==> config.mk <==
export PLATFORM = asap7
export DESIGN_NAME = mouse_master_sm
export DESIGN_NICKNAME = d
export VERILOG_FILES = /design/src/rtl/mouse_pkg.sv /design/src/rtl/mouse_delay_counter.sv /design/src/rtl/mouse_master_sm.sv
export SDC_FILE = /design/constraint.sdc
export NUM_CORES = 1
export LEC_CHECK = 0
export BUFFER_PORTS_ARGS = -buffer_cell BUFx2_ASAP7_75t_R
export CORE_ASPECT_RATIO = 0.5
export CORE_UTILIZATION = 55
export CORNER = BC
export CTS_CLUSTER_SIZE = 24
export DETAILED_ROUTE_END_ITERATION = 7
export PLACE_DENSITY = 0.78
export SLEW_MARGIN = 20
export SYNTH_ARGS = -nofsm -noshare
export SYNTH_HDL_FRONTEND = slang
export SYNTH_SLANG_ARGS = --single-unit
==> constraint.sdc <==
# times in ps, capacitances in fF
create_clock -name CLK -period 670 [get_ports CLK]
set_clock_uncertainty 15 [all_clocks]
set_input_delay 100.5 -clock CLK [delete_from_list [all_inputs] [get_ports CLK]]
set_output_delay 100.5 -clock CLK [all_outputs]
set_load 1 [all_outputs]
==> src/rtl/mouse_pkg.sv <==
// -----------------------------------------------------------------------------
// mouse_pkg
// Shared definitions for the PS/2 mouse master sequencer:
//   - master_state_t : 4-bit state encoding (also exported on MASTER_STATE)
//   - PS/2 command bytes (reset, enable streaming)
//   - PS/2 response bytes (ACK, BAT passed, standard mouse device ID)
//   - helper functions that classify states
// -----------------------------------------------------------------------------
package mouse_pkg;

  localparam int unsigned CNT_WIDTH = 24;

  typedef enum logic [3:0] {
    ST_INIT_WAIT        = 4'd0,
    ST_SEND_RESET       = 4'd1,
    ST_WAIT_RESET_SENT  = 4'd2,
    ST_WAIT_ACK1        = 4'd3,
    ST_WAIT_BAT         = 4'd4,
    ST_WAIT_ID          = 4'd5,
    ST_SEND_ENABLE      = 4'd6,
    ST_WAIT_ENABLE_SENT = 4'd7,
    ST_WAIT_ACK2        = 4'd8,
    ST_RX_STATUS        = 4'd9,
    ST_RX_DX            = 4'd10,
    ST_RX_DY            = 4'd11
  } master_state_t;

  localparam logic [7:0] CMD_RESET         = 8'hFF;
  localparam logic [7:0] CMD_ENABLE_STREAM = 8'hF4;

  localparam logic [7:0] RSP_ACK       = 8'hFA;
  localparam logic [7:0] RSP_BAT_OK    = 8'hAA;
  localparam logic [7:0] RSP_DEVICE_ID = 8'h00;

  // States in which the receiver is enabled and BYTE_READY is honoured.
  function automatic logic is_rx_state(input master_state_t s);
    logic r;
    r = 1'b0;
    case (s)
      ST_WAIT_ACK1, ST_WAIT_BAT, ST_WAIT_ID,
      ST_WAIT_ACK2, ST_RX_STATUS, ST_RX_DX, ST_RX_DY: r = 1'b1;
      default: r = 1'b0;
    endcase
    return r;
  endfunction

  // Handshake-waiting states covered by the response watchdog.
  // Streaming states are deliberately excluded: a still mouse sends nothing.
  function automatic logic is_watched_state(input master_state_t s);
    logic r;
    r = 1'b0;
    case (s)
      ST_WAIT_RESET_SENT, ST_WAIT_ACK1, ST_WAIT_BAT, ST_WAIT_ID,
      ST_WAIT_ENABLE_SENT, ST_WAIT_ACK2: r = 1'b1;
      default: r = 1'b0;
    endcase
    return r;
  endfunction

endpackage

==> src/rtl/mouse_delay_counter.sv <==
// -----------------------------------------------------------------------------
// mouse_delay_counter
// Free-running up-counter with synchronous clear and a terminal-count compare.
// Shared by the power-up wait and the response watchdog of mouse_master_sm.
// The count saturates at all-ones so an indefinite wait never wraps back into
// a spurious terminal-count match.
//
// Ports:
//   CLK          in   system clock
//   RESET        in   asynchronous, active-high reset (count -> 0)
//   i_clear      in   synchronous clear (count -> 0 on next edge)
//   i_terminal   in   WIDTH  compare value
//   o_terminal   out  1 while count == i_terminal
// -----------------------------------------------------------------------------
module mouse_delay_counter #(
  parameter int unsigned WIDTH = 24
) (
  input  logic             CLK,
  input  logic             RESET,
  input  logic             i_clear,
  input  logic [WIDTH-1:0] i_terminal,
  output logic             o_terminal
);

  logic [WIDTH-1:0] r_count;

  always_ff @(posedge CLK or posedge RESET) begin
    if (RESET) begin
      r_count <= '0;
    end else if (i_clear) begin
      r_count <= '0;
    end else if (r_count != {WIDTH{1'b1}}) begin
      r_count <= r_count + 1'b1;
    end
  end

  assign o_terminal = (r_count == i_terminal);

endmodule

==> src/rtl/mouse_master_sm.sv <==
// -----------------------------------------------------------------------------
// mouse_master_sm
// Sequencing controller for a PS/2 mouse. Performs power-up initialisation
// (wait, send FF, expect FA/AA/00, send F4, expect FA) and then assembles
// 3-byte movement packets into MOUSE_STATUS/DX/DY with a one-cycle
// SEND_INTERRUPT per complete packet.
//
// Optional feature macro: MOUSE_MASTER_WATCHDOG_EN
//   defined   : handshake-waiting states (2..5, 7, 8) return to INIT_WAIT when
//               the shared counter reaches RESP_TIMEOUT_CYCLES-1.
//   undefined : those states wait indefinitely.
//
// Parameters:
//   INIT_WAIT_CYCLES     power-up delay before the reset command (1..2^24-1)
//   RESP_TIMEOUT_CYCLES  per-state response timeout (1..2^24-1, watchdog only)
//
// Ports:
//   CLK              in   system clock
//   RESET            in   asynchronous, active-high
//   SEND_BYTE        out  one-cycle transmit request
//   BYTE_TO_SEND     out  8  command byte, held until the next command
//   BYTE_SENT        in   one-cycle transmit-done
//   READ_ENABLE      out  receiver enable
//   BYTE_READ        in   8  received byte
//   BYTE_ERROR_CODE  in   2  00 = clean byte
//   BYTE_READY       in   one-cycle receive-done
//   MOUSE_STATUS     out  8  packet byte 0
//   MOUSE_DX         out  8  packet byte 1
//   MOUSE_DY         out  8  packet byte 2
//   SEND_INTERRUPT   out  one-cycle new-packet pulse
//   MASTER_STATE     out  4  current state (debug)
// -----------------------------------------------------------------------------
module mouse_master_sm
  import mouse_pkg::*;
#(
  parameter int unsigned INIT_WAIT_CYCLES    = 1_000_000,
  parameter int unsigned RESP_TIMEOUT_CYCLES = 5_000_000
) (
  input  logic       CLK,
  input  logic       RESET,
  output logic       SEND_BYTE,
  output logic [7:0] BYTE_TO_SEND,
  input  logic       BYTE_SENT,
  output logic       READ_ENABLE,
  input  logic [7:0] BYTE_READ,
  input  logic [1:0] BYTE_ERROR_CODE,
  input  logic       BYTE_READY,
  output logic [7:0] MOUSE_STATUS,
  output logic [7:0] MOUSE_DX,
  output logic [7:0] MOUSE_DY,
  output logic       SEND_INTERRUPT,
  output logic [3:0] MASTER_STATE
);

  localparam logic [CNT_WIDTH-1:0] INIT_TERM = CNT_WIDTH'(INIT_WAIT_CYCLES - 1);
  localparam logic [CNT_WIDTH-1:0] RESP_TERM = CNT_WIDTH'(RESP_TIMEOUT_CYCLES - 1);

  master_state_t r_state;
  master_state_t w_state_next;

  logic       r_send_byte;
  logic [7:0] r_byte_to_send;
  logic       r_read_enable;
  logic [7:0] r_pkt_status;
  logic [7:0] r_pkt_dx;
  logic [7:0] r_mouse_status;
  logic [7:0] r_mouse_dx;
  logic [7:0] r_mouse_dy;
  logic       r_interrupt;

  logic                 w_clear;
  logic                 w_tc;
  logic [CNT_WIDTH-1:0] w_terminal;
  logic                 w_byte_ok;
  logic                 w_rx_ok;

  // The single counter serves two purposes: the init delay in state 0 and the
  // response timeout everywhere else, so only the compare value changes.
  assign w_terminal = (r_state == ST_INIT_WAIT) ? INIT_TERM : RESP_TERM;
  assign w_clear    = (w_state_next != r_state);

  mouse_delay_counter #(
    .WIDTH(CNT_WIDTH)
  ) u_delay_counter (
    .CLK        (CLK),
    .RESET      (RESET),
    .i_clear    (w_clear),
    .i_terminal (w_terminal),
    .o_terminal (w_tc)
  );

  assign w_byte_ok = (BYTE_ERROR_CODE == 2'b00);
  assign w_rx_ok   = BYTE_READY && w_byte_ok;

  // Next-state logic. BYTE_READY is only examined in receive states and
  // BYTE_SENT only in the two transmit-wait states, so stray pulses elsewhere
  // are ignored by construction.
  always_comb begin
    w_state_next = r_state;
    case (r_state)
      ST_INIT_WAIT:        if (w_tc) w_state_next = ST_SEND_RESET;
      ST_SEND_RESET:       w_state_next = ST_WAIT_RESET_SENT;
      ST_WAIT_RESET_SENT:  if (BYTE_SENT) w_state_next = ST_WAIT_ACK1;
      ST_WAIT_ACK1:
        if (BYTE_READY)
          w_state_next = (w_byte_ok && BYTE_READ == RSP_ACK) ? ST_WAIT_BAT : ST_INIT_WAIT;
      ST_WAIT_BAT:
        if (BYTE_READY)
          w_state_next = (w_byte_ok && BYTE_READ == RSP_BAT_OK) ? ST_WAIT_ID : ST_INIT_WAIT;
      ST_WAIT_ID:
        if (BYTE_READY)
          w_state_next = (w_byte_ok && BYTE_READ == RSP_DEVICE_ID) ? ST_SEND_ENABLE : ST_INIT_WAIT;
      ST_SEND_ENABLE:      w_state_next = ST_WAIT_ENABLE_SENT;
      ST_WAIT_ENABLE_SENT: if (BYTE_SENT) w_state_next = ST_WAIT_ACK2;
      ST_WAIT_ACK2:
        if (BYTE_READY)
          w_state_next = (w_byte_ok && BYTE_READ == RSP_ACK) ? ST_RX_STATUS : ST_INIT_WAIT;
      // Bit 3 of a status byte is always 1; anything else is treated as
      // misalignment and dropped so the stream resynchronises.
      ST_RX_STATUS:        if (w_rx_ok && BYTE_READ[3]) w_state_next = ST_RX_DX;
      ST_RX_DX:            if (BYTE_READY) w_state_next = w_byte_ok ? ST_RX_DY : ST_RX_STATUS;
      ST_RX_DY:            if (BYTE_READY) w_state_next = ST_RX_STATUS;
      default:             w_state_next = ST_INIT_WAIT;
    endcase
`ifdef MOUSE_MASTER_WATCHDOG_EN
    // Timeout has priority over a handshake arriving in the same cycle.
    if (is_watched_state(r_state) && w_tc)
      w_state_next = ST_INIT_WAIT;
`endif
  end

  always_ff @(posedge CLK or posedge RESET) begin
    if (RESET) begin
      r_state        <= ST_INIT_WAIT;
      r_send_byte    <= 1'b0;
      r_byte_to_send <= 8'h00;
      r_read_enable  <= 1'b0;
      r_pkt_status   <= 8'h00;
      r_pkt_dx       <= 8'h00;
      r_mouse_status <= 8'h00;
      r_mouse_dx     <= 8'h00;
      r_mouse_dy     <= 8'h00;
      r_interrupt    <= 1'b0;
    end else begin
      r_state       <= w_state_next;
      // Derived from the next state so the enable lines up with MASTER_STATE.
      r_read_enable <= is_rx_state(w_state_next);
      r_send_byte   <= 1'b0;
      r_interrupt   <= 1'b0;
      case (r_state)
        ST_SEND_RESET: begin
          r_send_byte    <= 1'b1;
          r_byte_to_send <= CMD_RESET;
        end
        ST_SEND_ENABLE: begin
          r_send_byte    <= 1'b1;
          r_byte_to_send <= CMD_ENABLE_STREAM;
        end
        ST_RX_STATUS: if (w_rx_ok && BYTE_READ[3]) r_pkt_status <= BYTE_READ;
        ST_RX_DX:     if (w_rx_ok) r_pkt_dx <= BYTE_READ;
        // Host-visible outputs move only here, as a complete packet.
        ST_RX_DY: begin
          if (w_rx_ok) begin
            r_mouse_status <= r_pkt_status;
            r_mouse_dx     <= r_pkt_dx;
            r_mouse_dy     <= BYTE_READ;
            r_interrupt    <= 1'b1;
          end
        end
        default: ;
      endcase
    end
  end

  assign SEND_BYTE      = r_send_byte;
  assign BYTE_TO_SEND   = r_byte_to_send;
  assign READ_ENABLE    = r_read_enable;
  assign MOUSE_STATUS   = r_mouse_status;
  assign MOUSE_DX       = r_mouse_dx;
  assign MOUSE_DY       = r_mouse_dy;
  assign SEND_INTERRUPT = r_interrupt;
  assign MASTER_STATE   = r_state;

endmodule
==> asap7_excerpts/config.mk <==
# Excerpt of asap7/config.mk
# The design's config.mk overrides what is set with ?=.
export DONT_USE_CELLS          = *x1p*_ASAP7* *xp*_ASAP7*
export DONT_USE_CELLS          += SDF* ICG*
export PLACE_DENSITY ?= 0.60
export MIN_ROUTING_LAYER       ?= M2
export MIN_CLK_ROUTING_LAYER   ?= M4
export MAX_ROUTING_LAYER       ?= M7
==> asap7_excerpts/tech.lef <==
# Excerpt of asap7/lef/asap7_tech_1x_201209.lef
LAYER M2
  TYPE ROUTING ;
  DIRECTION HORIZONTAL ;
  WIDTH 0.018 ;
  PITCH 0.045 0.036 ;
END M2
LAYER M3
  TYPE ROUTING ;
  DIRECTION VERTICAL ;
  PITCH 0.036 ;
  WIDTH 0.018 ;
END M3
LAYER M4
  TYPE ROUTING ;
  DIRECTION HORIZONTAL ;
  PITCH 0.048 ;
  WIDTH 0.024 ;
END M4
LAYER M5
  TYPE ROUTING ;
  DIRECTION VERTICAL ;
  PITCH 0.048 ;
  WIDTH 0.024 ;
END M5
LAYER M6
  TYPE ROUTING ;
  DIRECTION HORIZONTAL ;
  PITCH 0.064 ;
  WIDTH 0.032 ;
END M6
LAYER M7
  TYPE ROUTING ;
  DIRECTION VERTICAL ;
  PITCH 0.064 ;
  WIDTH 0.032 ;
  TYPE ROUTING ;
  DIRECTION VERTICAL ;
END M7
# Excerpt of asap7/lef/asap7sc7p5t_28_R_1x_220121a.lef
SITE asap7sc7p5t
  CLASS CORE ;
  SIZE 0.054 BY 0.270 ;
END asap7sc7p5t
==> asap7_excerpts/setRC.tcl <==
# Excerpt of asap7/setRC.tcl
# Resistance in kohm and capacitance in fF, per um of wire. Final timing uses extracted values instead.
set_layer_rc -layer M2 -resistance 4.62311E-02 -capacitance 1.84542E-01
set_layer_rc -layer M3 -resistance 3.63251E-02 -capacitance 1.53955E-01
set_layer_rc -layer M4 -resistance 2.03083E-02 -capacitance 1.89434E-01
set_layer_rc -layer M5 -resistance 1.93005E-02 -capacitance 1.71593E-01
set_layer_rc -layer M6 -resistance 1.18619E-02 -capacitance 1.76146E-01
set_layer_rc -layer M7 -resistance 1.25311E-02 -capacitance 1.47030E-01
set_wire_rc -signal -resistance 3.23151E-02 -capacitance 1.73323E-01
set_wire_rc -clock -resistance 5.13971E-02 -capacitance 1.44549E-01
==> asap7_excerpts/cells.lib <==
/* An excerpt, not the whole library; the values are those that the flow read. Cells: for some kinds
   of gate, the type with the most instances after synthesis of run 1. Some cells of the worst setup
   path after synthesis of run 1 are included. Some of that path's arcs have their delay table, in
   full. Of an arc's conditions, only those that set its delay on the path are kept. The other
   tables are samples, cut to their first index points. Units and nominal conditions, the same in
   each file, are given once. Other cells, attributes and tables are omitted. */
/* asap7/lib/NLDM/asap7sc7p5t_INVBUF_RVT_FF_nldm_220122.lib.gz */
library (asap7sc7p5t_INVBUF_RVT_FF_nldm_211120) {
  delay_model : table_lookup;
  capacitive_load_unit (1,ff);
  leakage_power_unit : "1pW";
  time_unit : "1ps";
  voltage_unit : "1V";
  nom_temperature : 0;
  nom_voltage : 0.77;
  operating_conditions (PVT_0P77V_0C) {
    process : 1;
    temperature : 0;
    voltage : 0.77;
  }
  cell (INVx1_ASAP7_75t_R) {
    area : 0.04374;
    leakage_power () {
      value : 32.6162;
    }
    pin (Y) {
      direction : output;
      function : "!A";
    }
    pin (A) {
      direction : input;
      capacitance : 0.683716;
    }
  }
}
/* asap7/lib/NLDM/asap7sc7p5t_OA_RVT_FF_nldm_211120.lib.gz */
library (asap7sc7p5t_OA_RVT_FF_nldm_211120) {
  lu_table_template (delay_template_7x7_x1) {
    variable_1 : input_net_transition;
    variable_2 : total_output_net_capacitance;
  }
  cell (OA211x2_ASAP7_75t_R) {
    area : 0.11664;
    pin (Y) {
      direction : output;
      function : "(A1 * B * C) + (A2 * B * C)";
      timing () {
        related_pin : "C";
        timing_sense : positive_unate;
        timing_type : combinational;
        when : "(A1 * A2 * B)";
        cell_fall (delay_template_7x7_x1) {
          index_1 ("5, 10, 20, 40, 80, 160, 320");
          index_2 ("1.44, 2.88, 5.76, 11.52, 23.04, 46.08, 92.16");
          values ( \
            "27.1437, 30.0481, 34.6625, 42.3958, 56.3538, 83.3534, 137.074", \
            "28.6706, 31.5883, 36.2155, 43.9349, 57.895, 84.929, 138.605", \
            "31.9513, 34.8739, 39.486, 47.2416, 61.2327, 88.2592, 141.959", \
            "39.046, 41.9706, 46.5695, 54.2892, 68.2576, 95.2904, 148.977", \
            "51.105, 54.2167, 59.0118, 66.8086, 80.8461, 107.709, 161.442", \
            "68.6112, 72.0345, 77.2663, 85.5249, 99.8177, 126.838, 180.398", \
            "94.7547, 98.6063, 104.514, 113.382, 128.08, 155.176, 208.584" \
          );
        }
      }
    }
    pin (A1) {
      direction : input;
      capacitance : 0.541166;
    }
    pin (A2) {
      direction : input;
      capacitance : 0.570419;
    }
    pin (B) {
      direction : input;
      capacitance : 0.437017;
    }
    pin (C) {
      direction : input;
      capacitance : 0.447261;
    }
  }
  cell (OA21x2_ASAP7_75t_R) {
    area : 0.10206;
    leakage_power () {
      value : 118.393;
    }
    pin (Y) {
      direction : output;
      function : "(A1 * B) + (A2 * B)";
    }
    pin (A1) {
      direction : input;
      capacitance : 0.618357;
    }
    pin (A2) {
      direction : input;
      capacitance : 0.64849;
    }
    pin (B) {
      direction : input;
      capacitance : 0.636321;
    }
  }
}
/* asap7/lib/NLDM/asap7sc7p5t_SIMPLE_RVT_FF_nldm_211120.lib.gz */
library (asap7sc7p5t_SIMPLE_RVT_FF_nldm_250407) {
  lu_table_template (delay_template_7x7) {
    variable_1 : input_net_transition;
    variable_2 : total_output_net_capacitance;
  }
  cell (NAND2x1_ASAP7_75t_R) {
    area : 0.08748;
    cell_leakage_power : 73.0228;
    leakage_power () {
      value : 73.0228;
    }
    pin (Y) {
      direction : output;
      function : "(!A) + (!B)";
      timing () {
        related_pin : "B";
        timing_sense : negative_unate;
        timing_type : combinational;
        cell_fall (delay_template_7x7) {
          index_1 ("5, 10, 20, 40, 80, 160, 320");
          index_2 ("0.72, 1.44, 2.88, 5.76, 11.52, 23.04, 46.08");
          values ( \
            "5.07962, 6.60964, 9.56679, 15.401, 26.994, 50.1675, 96.4414", \
            "6.2146, 8.04685, 11.0664, 16.9149, 28.5445, 51.6913, 98.0291", \
            "7.52647, 9.95867, 13.8238, 19.9753, 31.6101, 54.7895, 101.113", \
            "9.01385, 12.2779, 17.3905, 25.3686, 37.7962, 60.9974, 107.375", \
            "10.4924, 14.7092, 21.5665, 32.2384, 48.427, 73.4517, 119.847", \
            "11.2839, 16.9624, 26.0131, 40.2937, 61.8858, 94.5008, 144.766", \
            "10.0819, 17.6799, 29.8127, 48.5209, 77.6413, 121.129, 186.739" \
          );
        }
      }
    }
    pin (A) {
      direction : input;
      capacitance : 1.07898;
    }
    pin (B) {
      direction : input;
      capacitance : 1.08055;
    }
  }
  cell (OR5x1_ASAP7_75t_R) {
    area : 0.11664;
    pin (Y) {
      direction : output;
      function : "(A) + (B) + (C) + (D) + (E)";
      timing () {
        related_pin : "D";
        timing_sense : positive_unate;
        timing_type : combinational;
        cell_fall (delay_template_7x7) {
          index_1 ("5, 10, 20, 40, 80, 160, 320");
          index_2 ("0.72, 1.44, 2.88, 5.76, 11.52, 23.04, 46.08");
          values ( \
            "31.0154, 34.1902, 39.3472, 47.8413, 62.5728, 89.858, 143.277", \
            "31.9488, 35.1254, 40.2692, 48.7728, 63.4906, 90.7866, 144.206", \
            "33.6021, 36.7786, 41.9195, 50.4247, 65.15, 92.4509, 145.871", \
            "36.3921, 39.5975, 44.7668, 53.2798, 68.0244, 95.3381, 148.739", \
            "40.2084, 43.5131, 48.8743, 57.6098, 72.5667, 99.9795, 153.383", \
            "46.3699, 49.8347, 55.3851, 64.3203, 79.5006, 107.21, 160.851", \
            "57.3596, 61.1592, 67.1435, 76.5934, 92.1576, 120.086, 173.673" \
          );
        }
      }
    }
    pin (A) {
      direction : input;
      capacitance : 0.56734;
    }
    pin (B) {
      direction : input;
      capacitance : 0.522478;
    }
    pin (C) {
      direction : input;
      capacitance : 0.520474;
    }
    pin (D) {
      direction : input;
      capacitance : 0.52088;
    }
    pin (E) {
      direction : input;
      capacitance : 0.561649;
    }
  }
}
/* asap7/lib/NLDM/asap7sc7p5t_SEQ_RVT_FF_nldm_220123.lib */
library (asap7sc7p5t_SEQ_RVT_FF_nldm_220123) {
  power_lut_template (passive_power_template_7x1) {
    variable_1 : input_transition_time;
  }
  cell (DFFASRHQNx1_ASAP7_75t_R) {
    area : 0.37908;
    leakage_power () {
      value : 190.671;
    }
    pin (QN) {
      direction : output;
      function : "IQN";
    }
    pin (CLK) {
      direction : input;
      capacitance : 0.503152;
      internal_power () {
        when : "(!D * !RESETN * !SETN * !QN)";
        rise_power (passive_power_template_7x1) {
          index_1 ("5, 10, 20");
          values ( \
            "0.3345, 0.32966, 0.324972" \
          );
        }
      }
    }
    pin (D) {
      direction : input;
      capacitance : 0.623429;
    }
    pin (RESETN) {
      direction : input;
      capacitance : 0.802909;
    }
    pin (SETN) {
      direction : input;
      capacitance : 1.16446;
    }
    ff (IQN,IQNN) {
      clear : "!SETN";
      clocked_on : "CLK";
      next_state : "!D";
      preset : "!RESETN";
    }
  }
}
# Use of the excerpt's cells after synthesis of run 1
synth_cell_usage:
  columns: ["lib_cell", "count", "area_um2"]
  rows:
  - ["DFFASRHQNx1", 73, 27.673]
  - ["NAND2x1", 52, 4.549]
  - ["INVx1", 45, 1.968]
  - ["OA21x2", 43, 4.389]
  - ["OA211x2", 5, 0.583]
  - ["OR5x1", 2, 0.233]
  - ["types not in the excerpt (27)", 161, 16.009]
  - ["all cells", 381, 55.404]

# Cell delays on the worst setup path before layout of run 1
# No wires, ideal clock.
synth_launch:
  path_type: "in2reg"
  port_arrival_ps: 100.5
synth_path_arcs:
  columns: ["lib_cell", "arc", "edges", "input_slew_ps", "load_fF", "arc_delay_ps", "out_arrival_ps"]
  rows:
  - ["NOR2x1", "A -> Y", "fall -> rise", 0.0, 2.30, 9.7, 110.2]
  - ["NAND2x1", "B -> Y", "rise -> fall", 16.2, 1.75, 10.0, 120.2]
  - ["OR5x1", "D -> Y", "fall -> fall", 13.1, 0.69, 32.3, 152.5]
  - ["BUFx3", "A -> Y", "fall -> fall", 11.4, 6.42, 19.1, 171.6]
  - ["OA211x2", "C -> Y", "fall -> fall", 13.8, 1.06, 29.2, 200.8]
  - ["AO32x1", "B1 -> Y", "fall -> fall", 10.3, 0.93, 22.5, 223.3]
  - ["AOI221x1", "A2 -> Y", "fall -> rise", 9.8, 3.80, 23.4, 246.7]
  - ["BUFx3", "A -> Y", "rise -> rise", 40.9, 6.54, 24.9, 271.6]
  - ["AND4x1", "A -> Y", "rise -> rise", 16.9, 0.62, 21.6, 293.3]
synth_capture:
  arrival_time_ps: 293.3
  t_required_ps: 640.0
  setup_slack_ps: 346.8

==> results of run 1 <==
==> critical path, delay by kind of cell (launching register included) <==
kind | cells | cell delay [ps]
compound gates | 3 | 209
simple gates | 3 | 104
flops | 1 | 73
buf+inv | 2 | 31
==> how the worst max path moves through the flow <==
stage                             from                           to  slack, ps  cells after the start
CTS                    MASTER_STATE[3]   u_delay_counter.r_count[0]        225                      8
detailed placement  BYTE_ERROR_CODE[0]   u_delay_counter.r_count[0]        203                      9
global route           MASTER_STATE[3]   u_delay_counter.r_count[0]        210                      8
global placement    BYTE_ERROR_CODE[0]   u_delay_counter.r_count[0]        204                      9
finish                 MASTER_STATE[3]   u_delay_counter.r_count[0]        226                      8
floorplan           BYTE_ERROR_CODE[0]  u_delay_counter.r_count[11]        347                      9
==> sequential cells by signal (all words and copies together), names as in the netlist <==
register                 flops
READ_ENABLE                  1
r_pkt_dx                     8
MOUSE_DX                     8
BYTE_TO_SEND                 2
SEND_BYTE                    1
MASTER_STATE                 4
MOUSE_STATUS                 8
u_delay_counter.r_count     24
SEND_INTERRUPT               1
MOUSE_DY                     8
r_pkt_status                 8
==> power groups by stage <==
stage / sequential, uW / clock (uW) / combinational, uW
6_report: 198 / 118 / 175
5_1_grt: 199 / 125 / 184
4_1_cts: 198 / 119 / 176
3_5_place_dp: 201 / 0 / 176
3_3_place_gp: 201 / 0 / 175
2_1_floorplan: 191 / 0 / 155
==> cell type report <==
| class | instances | area [um^2] |
|---|---|---|
| multi-input combinational | 230 | 23.3 |
| clock inverter | 3 | 0.262 |
| inverter | 48 | 2.16 |
| fill | 536 | 31.7 |
| tap | 50 | 1.46 |
| sequential | 73 | 27.7 |
| tie | 73 | 3.19 |
| clock buffer | 13 | 1.57 |
| timing repair buffer | 54 | 4.20 |
==> metal layers <==
metal  routed length [um]  global-route usage (%)  up-vias
M3                    457                    16.4      219
M7                      0                       0        -
M4                     82                    2.83       51
M5                     42                    2.83        0
M2                    343                    18.1     2020
M6                      0                       0        0
M1                      -                       -     1417
==> cells in the final DEF (no fill, tap or decap), types with 8 or more instances in the layout <==
master,count
BUFx2_ASAP7_75t_R,53
AND3x1_ASAP7_75t_R,21
BUFx4_ASAP7_75t_R,9
OR3x1_ASAP7_75t_R,12
AO21x1_ASAP7_75t_R,8
AND4x1_ASAP7_75t_R,16
OAI21x1_ASAP7_75t_R,9
TIEHIx1_ASAP7_75t_R,73
NAND2x1_ASAP7_75t_R,52
XOR2x2_ASAP7_75t_R,8
OA21x2_ASAP7_75t_R,43
DFFASRHQNx1_ASAP7_75t_R,73
OR4x1_ASAP7_75t_R,13
INVx1_ASAP7_75t_R,44
==> kinds of logic (layout without fill, tap and decap cells) <==
logic type / count (synthesis) / in the layout / synth area share [%]
buffers and inverters: 77 / 118 / 7.95
and+or+nand+nor: 147 / 147 / 24.9
xor gates and xnor gates: 10 / 10 / 2.89
DFF: 73 / 73 / 49.9
AOI/OAI and AO/OA: 73 / 73 / 14.2
other: 1 / 73 / 0.0789
==> stage by stage <==
step | area [um^2] | worst slack [ps] | hold slack (ps) | instances | utilization [%]
6_report | 63.8 | 226 | 24.6 | 544 | 66.8
5_1_grt | 63.8 | 210 | 25.7 | 544 | 66.8
4_1_cts | 63.4 | 225 | 24.2 | 542 | 66.4
3_5_place_dp | 61.6 | 203 | 24.0 | 526 | 64.5
3_3_place_gp | 61.6 | 204 | 24.4 | 526 | 64.5
2_1_floorplan | 58.6 | 347 | 22.5 | 453 | -
==> results.sh, run 1 <==
export IMPL_die_height_um=9.10
export IMPL_timing_hold_worst_class="flip-flop to flip-flop"
export IMPL_power_report_internal_total_uw=313
export IMPL_final_hold_violation_count=0
export IMPL_internal_reg_to_reg_setup_slack_ps=226
export IMPL_first_global_vias=3383
export IMPL_portBuffers=52
export IMPL_post_route_cells_drive_above_1_share_pct=30.6
export IMPL_floorplan_rows=25
export IMPL_worst_pin_slew_ps=244
export IMPL_cellPowerDensity_mw_per_mm2=7690
export IMPL_yosys_cell_count_top_type="DFFASRHQNx1_ASAP7_75t_R"
export IMPL_synth_avg_cell_area_um2=0.145
export IMPL_netlist_area_leader_share_pct=49.9
export IMPL_r2r_worst_path_cells=8
export IMPL_detail_route_first_pass_iterations=4
export IMPL_worst_path_class_setup="flip-flop to flip-flop"
export IMPL_postCtsSetupBuffers=0
export IMPL_tritoncts_clock_tree="built"
export IMPL_first_iter_violations=75
export IMPL_wirelength_um=925
export IMPL_core_area_um2=95.5
export IMPL_post_cts_resized_instances=0
export IMPL_cts_root_buf="BUFx4_ASAP7_75t_R"
export IMPL_cts_hold_fix_buffers=0
export IMPL_grt_pass1_wl_um=1540
export IMPL_setup_tns_ps=0
export IMPL_crit_path_max_fanout=24
export IMPL_drcViolationCount=0
export IMPL_yosysSeqAreaShare_pct=49.9
export IMPL_synth_area_um2=55.4
export IMPL_avgViaCountPerCell=6.81
export IMPL_dieWidth_um=16.2
export IMPL_synth_main_ff_cell="DFFASRHQNx1_ASAP7_75t_R"
export IMPL_timing_max_transition_violations_final=0
export IMPL_setup_violations_final=0
export IMPL_hold_path_endpoint="r_pkt_status[3]"
export IMPL_p_sw_uw=178
export IMPL_p_seq_share_pct=40.3
export IMPL_r2r_start="MASTER_STATE[3]"
export IMPL_final_period_minus_worst_setup_slack_ps=444
export IMPL_crit_chain="INVx2 > NAND2x1 > OR5x1 > OA211x2 > AND2x2 > INVx1 > AOI221x1 > OA211x2"
export IMPL_syn_to_final_growth_pct=15.2
export IMPL_crit_required_ps=697
export IMPL_place_gp_congestion=0.543
export IMPL_synth_async_reset_ratio_pct=100
export IMPL_regToRegEndpoint="u_delay_counter.r_count[0]"
export IMPL_clock_power_share_pct=24.0
export IMPL_irDropWorstVdd_mv=2.48
export IMPL_postRouteAntennaNets=0
export IMPL_yosys_area_top_type="DFFASRHQNx1_ASAP7_75t_R"
export IMPL_final_nets=503
export IMPL_ys_seq_elements=73
export IMPL_cts_htree_levels=3
export IMPL_yosysWarningCount=1
export IMPL_floorplan_die_area_um2=147
export IMPL_n_diodes=0
export IMPL_worst_setup_path_end_kind="flip-flop"
export IMPL_cp_start_kind="flip-flop"
export IMPL_rsz_0062_raised_after_global_routing="false"
export IMPL_clk_pin_slew_worst_paths_ps=17
export IMPL_maximum_number_of_pins_on_one_net_before_global_route_repair=74
export IMPL_postSynthCellCount=381
export IMPL_comb_power_share_pct=35.7
export IMPL_period_utilization_pct=66.3
export IMPL_cts_buffers=9
export IMPL_holdPathStages=1
export IMPL_io_pin_count=53
export IMPL_dp_final_hpwl_um=650
export IMPL_worstPathArrival_ps=471
export IMPL_gr_usage_all_layers_pct=8.19
export IMPL_max_clock_path_buffers=2
export IMPL_total_power_uw=491
export IMPL_worst_skew_pair_late_latency_ps=47
export IMPL_grt_ovfl_total=0
export IMPL_timing_max_slew_rel_slack_pct=23.8
export IMPL_initial_core_util_pct=58.0
export IMPL_critical_path_slowest_cell="AOI221x1_ASAP7_75t_R"
export IMPL_synth_top_cells_by_count="DFFASRHQNx1_ASAP7_75t_R (73), NAND2x1_ASAP7_75t_R (52), INVx1_ASAP7_75t_R (45)"
export IMPL_synth_lib_cells_used_distinct=33
export IMPL_timing_fmax_mhz=2250
export IMPL_path_common_cell="OA211x2_ASAP7_75t_R"
export IMPL_timing_max_cap_violations=0
export IMPL_result_of_the_run="finished, final reports clean"
export IMPL_critical_path_max_stage_delay_ps=83
export IMPL_clkSinkCount=73
export IMPL_p_leak_uw=0.0324
export IMPL_hold_start="r_pkt_status[3]"
export IMPL_vias=3707
export IMPL_drt_wirelength_per_cell_um=1.70
export IMPL_power_switching_share_pct=36.3
export IMPL_synth_top_cells_by_area="DFFASRHQNx1_ASAP7_75t_R (50%), NAND2x1_ASAP7_75t_R (8.2%), OA21x2_ASAP7_75t_R (7.9%)"
Power figures use the tool's default switching activity.
==> run 2, diff against run 1 <==
- clock period: 670 -> 433 ps (I/O delays scaled with it)
==> results.sh, run 2 (synthesis results as in run 1) <==
export IMPL_final_nets=507
export IMPL_wirelength_um=936
export IMPL_period_utilization_pct=77.0
export IMPL_p_leak_uw=0.0330
export IMPL_portBuffers=52
export IMPL_worst_pin_slew_ps=106
export IMPL_avgViaCountPerCell=6.89
export IMPL_irDropWorstVdd_mv=3.18
export IMPL_max_clock_path_buffers=2
export IMPL_post_cts_resized_instances=0
export IMPL_detail_route_first_pass_iterations=4
export IMPL_p_seq_share_pct=39.6
export IMPL_clk_pin_slew_worst_paths_ps=17
export IMPL_cts_htree_levels=3
export IMPL_grt_pass1_wl_um=1560
export IMPL_drt_wirelength_per_cell_um=1.71
export IMPL_final_hold_violation_count=0
export IMPL_post_route_cells_drive_above_1_share_pct=31.0
export IMPL_floorplan_rows=25
export IMPL_regToRegEndpoint="u_delay_counter.r_count[0]"
export IMPL_timing_max_slew_rel_slack_pct=67.0
export IMPL_r2r_worst_path_cells=10
export IMPL_timing_hold_worst_class="input pin to async pin"
export IMPL_vias=3771
export IMPL_setup_violations_final=0
export IMPL_crit_required_ps=461
export IMPL_crit_path_max_fanout=24
export IMPL_first_iter_violations=129
export IMPL_grt_ovfl_total=0
export IMPL_cts_buffers=9
export IMPL_timing_fmax_mhz=3000
export IMPL_syn_to_final_growth_pct=16.2
export IMPL_die_height_um=9.10
export IMPL_timing_max_transition_violations_final=0
export IMPL_worst_skew_pair_late_latency_ps=47
export IMPL_finalHoldWorstSlack_ps=8.64
export IMPL_floorplan_die_area_um2=147
export IMPL_max_flop_register="u_delay_counter.r_count"
export IMPL_io_pin_count=53
export IMPL_initial_core_util_pct=58.0
export IMPL_clkSinkCount=73
export IMPL_place_gp_congestion=0.547
export IMPL_worst_setup_path_end_kind="flip-flop"
export IMPL_r2r_start="MASTER_STATE[3]"
export IMPL_postCtsSetupBuffers=0
export IMPL_gr_usage_all_layers_pct=8.31
export IMPL_timing_max_cap_violations=0
export IMPL_comb_power_share_pct=36.3
export IMPL_tritoncts_clock_tree="built"
export IMPL_cp_start_kind="flip-flop"
export IMPL_n_diodes=0
export IMPL_power_report_internal_total_uw=492
export IMPL_dp_final_hpwl_um=649
export IMPL_cts_root_buf="BUFx4_ASAP7_75t_R"
export IMPL_clock_power_share_pct=24.1
export IMPL_worstPathArrival_ps=361
export IMPL_drcViolationCount=0
export IMPL_final_period_minus_worst_setup_slack_ps=333
export IMPL_dieWidth_um=16.2
export IMPL_setup_tns_ps=0
export IMPL_cellPowerDensity_mw_per_mm2=12000
export IMPL_result_of_the_run="finished, final reports clean"
export IMPL_worst_path_class_setup="flip-flop to flip-flop"
export IMPL_first_global_vias=3469
export IMPL_commonest_cells_after_routing_fill_and_taps_aside="DFFASRHQNx1_ASAP7_75t_R (73), TIEHIx1_ASAP7_75t_R (73), NAND2x1_ASAP7_75t_R (52), BUFx2_ASAP7_75t_R (52), INVx1_ASAP7_75t_R (44)"
export IMPL_power_switching_share_pct=36.1
export IMPL_internal_reg_to_reg_setup_slack_ps=100
export IMPL_fillerInstances=517
export IMPL_cts_hold_fix_buffers=0
export IMPL_maximum_number_of_pins_on_one_net_before_global_route_repair=74
export IMPL_largest_reg_flops=24
export IMPL_rsz_0062_raised_after_global_routing="false"
export IMPL_postRouteAntennaNets=0
export IMPL_core_area_um2=95.5
export IMPL_p_sw_uw=278
==> run 2: cell types whose count changed in the layout (fill, tap and decap cells not counted), sizes merged <==
cell	before	now
BUF	67	70
==> run 2: routing by layer <==
layer,global-route usage [%],routed length [um],vias up,part of all wire [%]
M1,-,-,1424,-
M2,18.1,337,2089,36
M3,16.7,460,209,49
M4,3.10,93,49,9.9
M5,2.83,44,0,4.7
M6,0,0,0,0
M7,0,0,-,0
==> run 2: area by class of cell <==
cell class | count | area (um^2) | area share [%]
flip-flops and latches | 73 | 27.7 | 43.0
inverters | 48 | 2.16 | 3.35
clock inverters | 3 | 0.262 | 0.408
clock buffers | 12 | 1.56 | 2.42
tie cells | 73 | 3.19 | 4.96
well taps | 50 | 1.46 | 2.27
multi-input cells | 230 | 23.3 | 36.2
repair buffers | 58 | 4.78 | 7.43
==> run 2: critical path: stages (launching register included) <==
cell	delay, ps
DFFASRHQNx1_ASAP7_75t_R	73
INVx2_ASAP7_75t_R	23
NAND2x1_ASAP7_75t_R	14
OR4x1_ASAP7_75t_R	29
BUFx3_ASAP7_75t_R	25
OA211x2_ASAP7_75t_R	35
AND2x2_ASAP7_75t_R	16
INVx1_ASAP7_75t_R	9
AOI221x1_ASAP7_75t_R	13
BUFx3_ASAP7_75t_R	31
OA211x2_ASAP7_75t_R	38
==> run 2: how the worst max path moves through the flow <==
stage | start | end | slack, ps | cells after the start
floorplan | u_delay_counter.r_count[0] | u_delay_counter.r_count[22] | 120 | 9
global placement | u_delay_counter.r_count[0] | u_delay_counter.r_count[12] | 107 | 7
detailed placement | u_delay_counter.r_count[0] | u_delay_counter.r_count[10] | 105 | 7
CTS | u_delay_counter.r_count[0] | u_delay_counter.r_count[10] | 101 | 7
global route | u_delay_counter.r_count[0] | u_delay_counter.r_count[10] | 91 | 7
finish | MASTER_STATE[3] | u_delay_counter.r_count[0] | 100 | 10
==> run 2: power by group through the flow <==
| stage | clock network (uW) | logic, uW | registers, uW |
|---|---|---|---|
| detailed placement | 0 | 278 | 311 |
| global placement | 0 | 276 | 310 |
| CTS | 187 | 279 | 305 |
| finish | 185 | 280 | 305 |
| floorplan | 0 | 240 | 296 |
| global route | 195 | 295 | 307 |
==> run 2: per-stage QoR <==
step	worst slack (ps)	cell area [um^2]	power (uW)	cells	utilization [%]
6_report	99.7	64.4	770	547	67.4
2_1_floorplan	120	58.6	536	453	-
3_3_place_gp	107	61.9	585	530	64.8
5_1_grt	91.3	64.4	797	547	67.4
3_5_place_dp	105	61.9	588	530	64.8
4_1_cts	101	63.7	771	545	66.7
==> run 3, diff against run 2 <==
- CORE_UTILIZATION: 55 -> 53
- clock period: 433 -> 280 ps (I/O delays scaled with it)
==> results.sh, run 3 (synthesis results as in run 1) <==
export IMPL_result_of_the_run="finished, final reports clean"
export IMPL_setup_tns_ps=0
export IMPL_cp_start_kind="flip-flop"
export IMPL_cellPowerDensity_mw_per_mm2=17800
export IMPL_io_pin_count=53
export IMPL_timing_fmax_mhz=3650
export IMPL_post_route_cells_drive_above_1_share_pct=35.0
export IMPL_final_hold_violation_count=0
export IMPL_largest_reg_flops=24
export IMPL_timing_max_cap_violations=0
export IMPL_r2r_worst_path_cells=8
export IMPL_grt_pass1_wl_um=1600
export IMPL_m3_length_um=488
export IMPL_regToRegEndpoint="u_delay_counter.r_count[7]"
export IMPL_worst_pin_slew_ps=87.2
export IMPL_final_nets=538
export IMPL_worst_setup_path_end_kind="flip-flop"
export IMPL_postRouteAntennaNets=0
export IMPL_drt_wirelength_per_cell_um=1.71
export IMPL_place_gp_congestion=0.582
export IMPL_initial_core_util_pct=54.7
export IMPL_r2r_start="MASTER_STATE[0]"
export IMPL_post_cts_resized_instances=0
export IMPL_die_height_um=9.23
export IMPL_vias=3933
export IMPL_core_area_um2=101
export IMPL_p_leak_uw=0.0358
export IMPL_worst_path_class_setup="flip-flop to flip-flop"
export IMPL_clkSinkCount=73
export IMPL_first_global_vias=3443
export IMPL_irDropWorstVdd_mv=4.03
export IMPL_dr_wl_m4_um=83
export IMPL_crit_path_max_fanout=12
export IMPL_timing_max_slew_rel_slack_pct=72.7
export IMPL_post_route_util_pct=65.8
export IMPL_dp_final_hpwl_um=699
export IMPL_grt_ovfl_total=0
export IMPL_wirelength_um=993
export IMPL_cts_htree_levels=3
export IMPL_cts_root_buf="BUFx4_ASAP7_75t_R"
export IMPL_cts_buffers=9
export IMPL_postCtsSetupBuffers=0
export IMPL_period_utilization_pct=97.8
export IMPL_commonest_cells_after_routing_fill_and_taps_aside="DFFASRHQNx1_ASAP7_75t_R (73), TIEHIx1_ASAP7_75t_R (73), BUFx2_ASAP7_75t_R (63), NAND2x1_ASAP7_75t_R (52), INVx1_ASAP7_75t_R (44)"
export IMPL_portBuffers=52
export IMPL_floorplan_rows=26
export IMPL_worstPathArrival_ps=293
export IMPL_timing_max_transition_violations_final=0
export IMPL_crit_required_ps=299
export IMPL_dieWidth_um=16.5
export IMPL_rsz_0062_raised_after_global_routing="false"
export IMPL_clk_pin_slew_worst_paths_ps=17
export IMPL_max_flop_register="u_delay_counter.r_count"
export IMPL_n_diodes=0
export IMPL_gr_usage_all_layers_pct=8.32
export IMPL_internal_reg_to_reg_setup_slack_ps=6
export IMPL_setup_violations_final=0
export IMPL_avgViaCountPerCell=6.77
export IMPL_final_period_minus_worst_setup_slack_ps=274
export IMPL_drcViolationCount=0
export IMPL_route_layer_m2_wl_um=375
export IMPL_timing_hold_worst_class="input pin to async pin"
export IMPL_tritoncts_clock_tree="built"
export IMPL_first_iter_violations=97
export IMPL_total_power_uw=1190
export IMPL_worst_skew_pair_late_latency_ps=48
export IMPL_maximum_number_of_pins_on_one_net_before_global_route_repair=40
export IMPL_floorplan_die_area_um2=152
export IMPL_detail_route_first_pass_iterations=4
export IMPL_syn_to_final_growth_pct=20.1
export IMPL_max_clock_path_buffers=2
==> run 3: cell count changes in the layout (fill, tap and decap cells not counted) <==
cell,delta
XNOR2x1_ASAP7_75t_R,+1
BUFx3_ASAP7_75t_R,+18
BUFx6f_ASAP7_75t_R,+4
INVx3_ASAP7_75t_R,+4
BUFx12_ASAP7_75t_R,-2
INVx4_ASAP7_75t_R,-1
BUFx2_ASAP7_75t_R,+11
INVx5_ASAP7_75t_R,-1
BUFx16f_ASAP7_75t_R,-2
==> run 3: critical path, cell delays in order (launching register included) <==
cell and delay, ps:
DFFASRHQNx1_ASAP7_75t_R 57, BUFx3_ASAP7_75t_R 28, AND2x2_ASAP7_75t_R 19, AO21x1_ASAP7_75t_R 15, AO21x1_ASAP7_75t_R 15, NAND2x1_ASAP7_75t_R 8
AND3x1_ASAP7_75t_R 31, XNOR2x1_ASAP7_75t_R 38, AND4x1_ASAP7_75t_R 29
==> run 3: metal layers <==
| layer | global-route usage (%) | part of all wire [%] |
|---|---|---|
| M3 | 15.6 | 49 |
| M4 | 3.42 | 8.4 |
| M5 | 3.12 | 4.7 |
| M7 | 0 | 0 |
| M2 | 18.9 | 38 |
| M6 | 0 | 0 |
==> run 3: layout make-up <==
class	instances	area, um^2
fillers	580	34.7
flip-flops and latches	73	27.7
multi-input cells	231	23.5
repair buffers	88	7.03
tie cells	73	3.19
inverters	48	2.16
well taps	52	1.52
clock buffers	11	1.17
clock inverters	5	0.365
==> run 3: how the worst max path moves through the flow <==
stage,depth (start not counted),start,to,slack [ps]
after floorplan,9,u_delay_counter.r_count[1],u_delay_counter.r_count[22],-27
after global placement,7,MASTER_STATE[1],u_delay_counter.r_count[19],12
after detailed placement,7,MASTER_STATE[1],u_delay_counter.r_count[5],9
after CTS,8,MASTER_STATE[0],u_delay_counter.r_count[0],6
after global routing,7,MASTER_STATE[1],u_delay_counter.r_count[11],1
final,8,MASTER_STATE[0],u_delay_counter.r_count[7],6
==> run 3: where the power goes <==
group	switching, uW	internal (uW)	total (uW)
Combinational	259	226	485
Clock	141	106	247
Sequential	45.7	409	454
Total	445	741	1190
==> run 3: per-stage QoR <==
step                      hold WS, ps  instances  setup slack [ps]  instance area [um^2]
after floorplan                  22.5        453             -27.3                  58.6
after global placement           23.8        554              11.6                  64.1
after detailed placement         23.8        554              9.20                  64.1
after CTS                        7.88        580              5.66                  66.4
after global routing             6.24        581              1.27                  66.6
final                            8.20        581              6.30                  66.6
==> run 3: timing repair <==
| item | in CTS | in global routing |
|---|---|---|
| hold buffers | 10 | 0 |
| hold endpoints to repair | 46 | 0 |
| endpoints found under the setup margin | 0 | 8 |
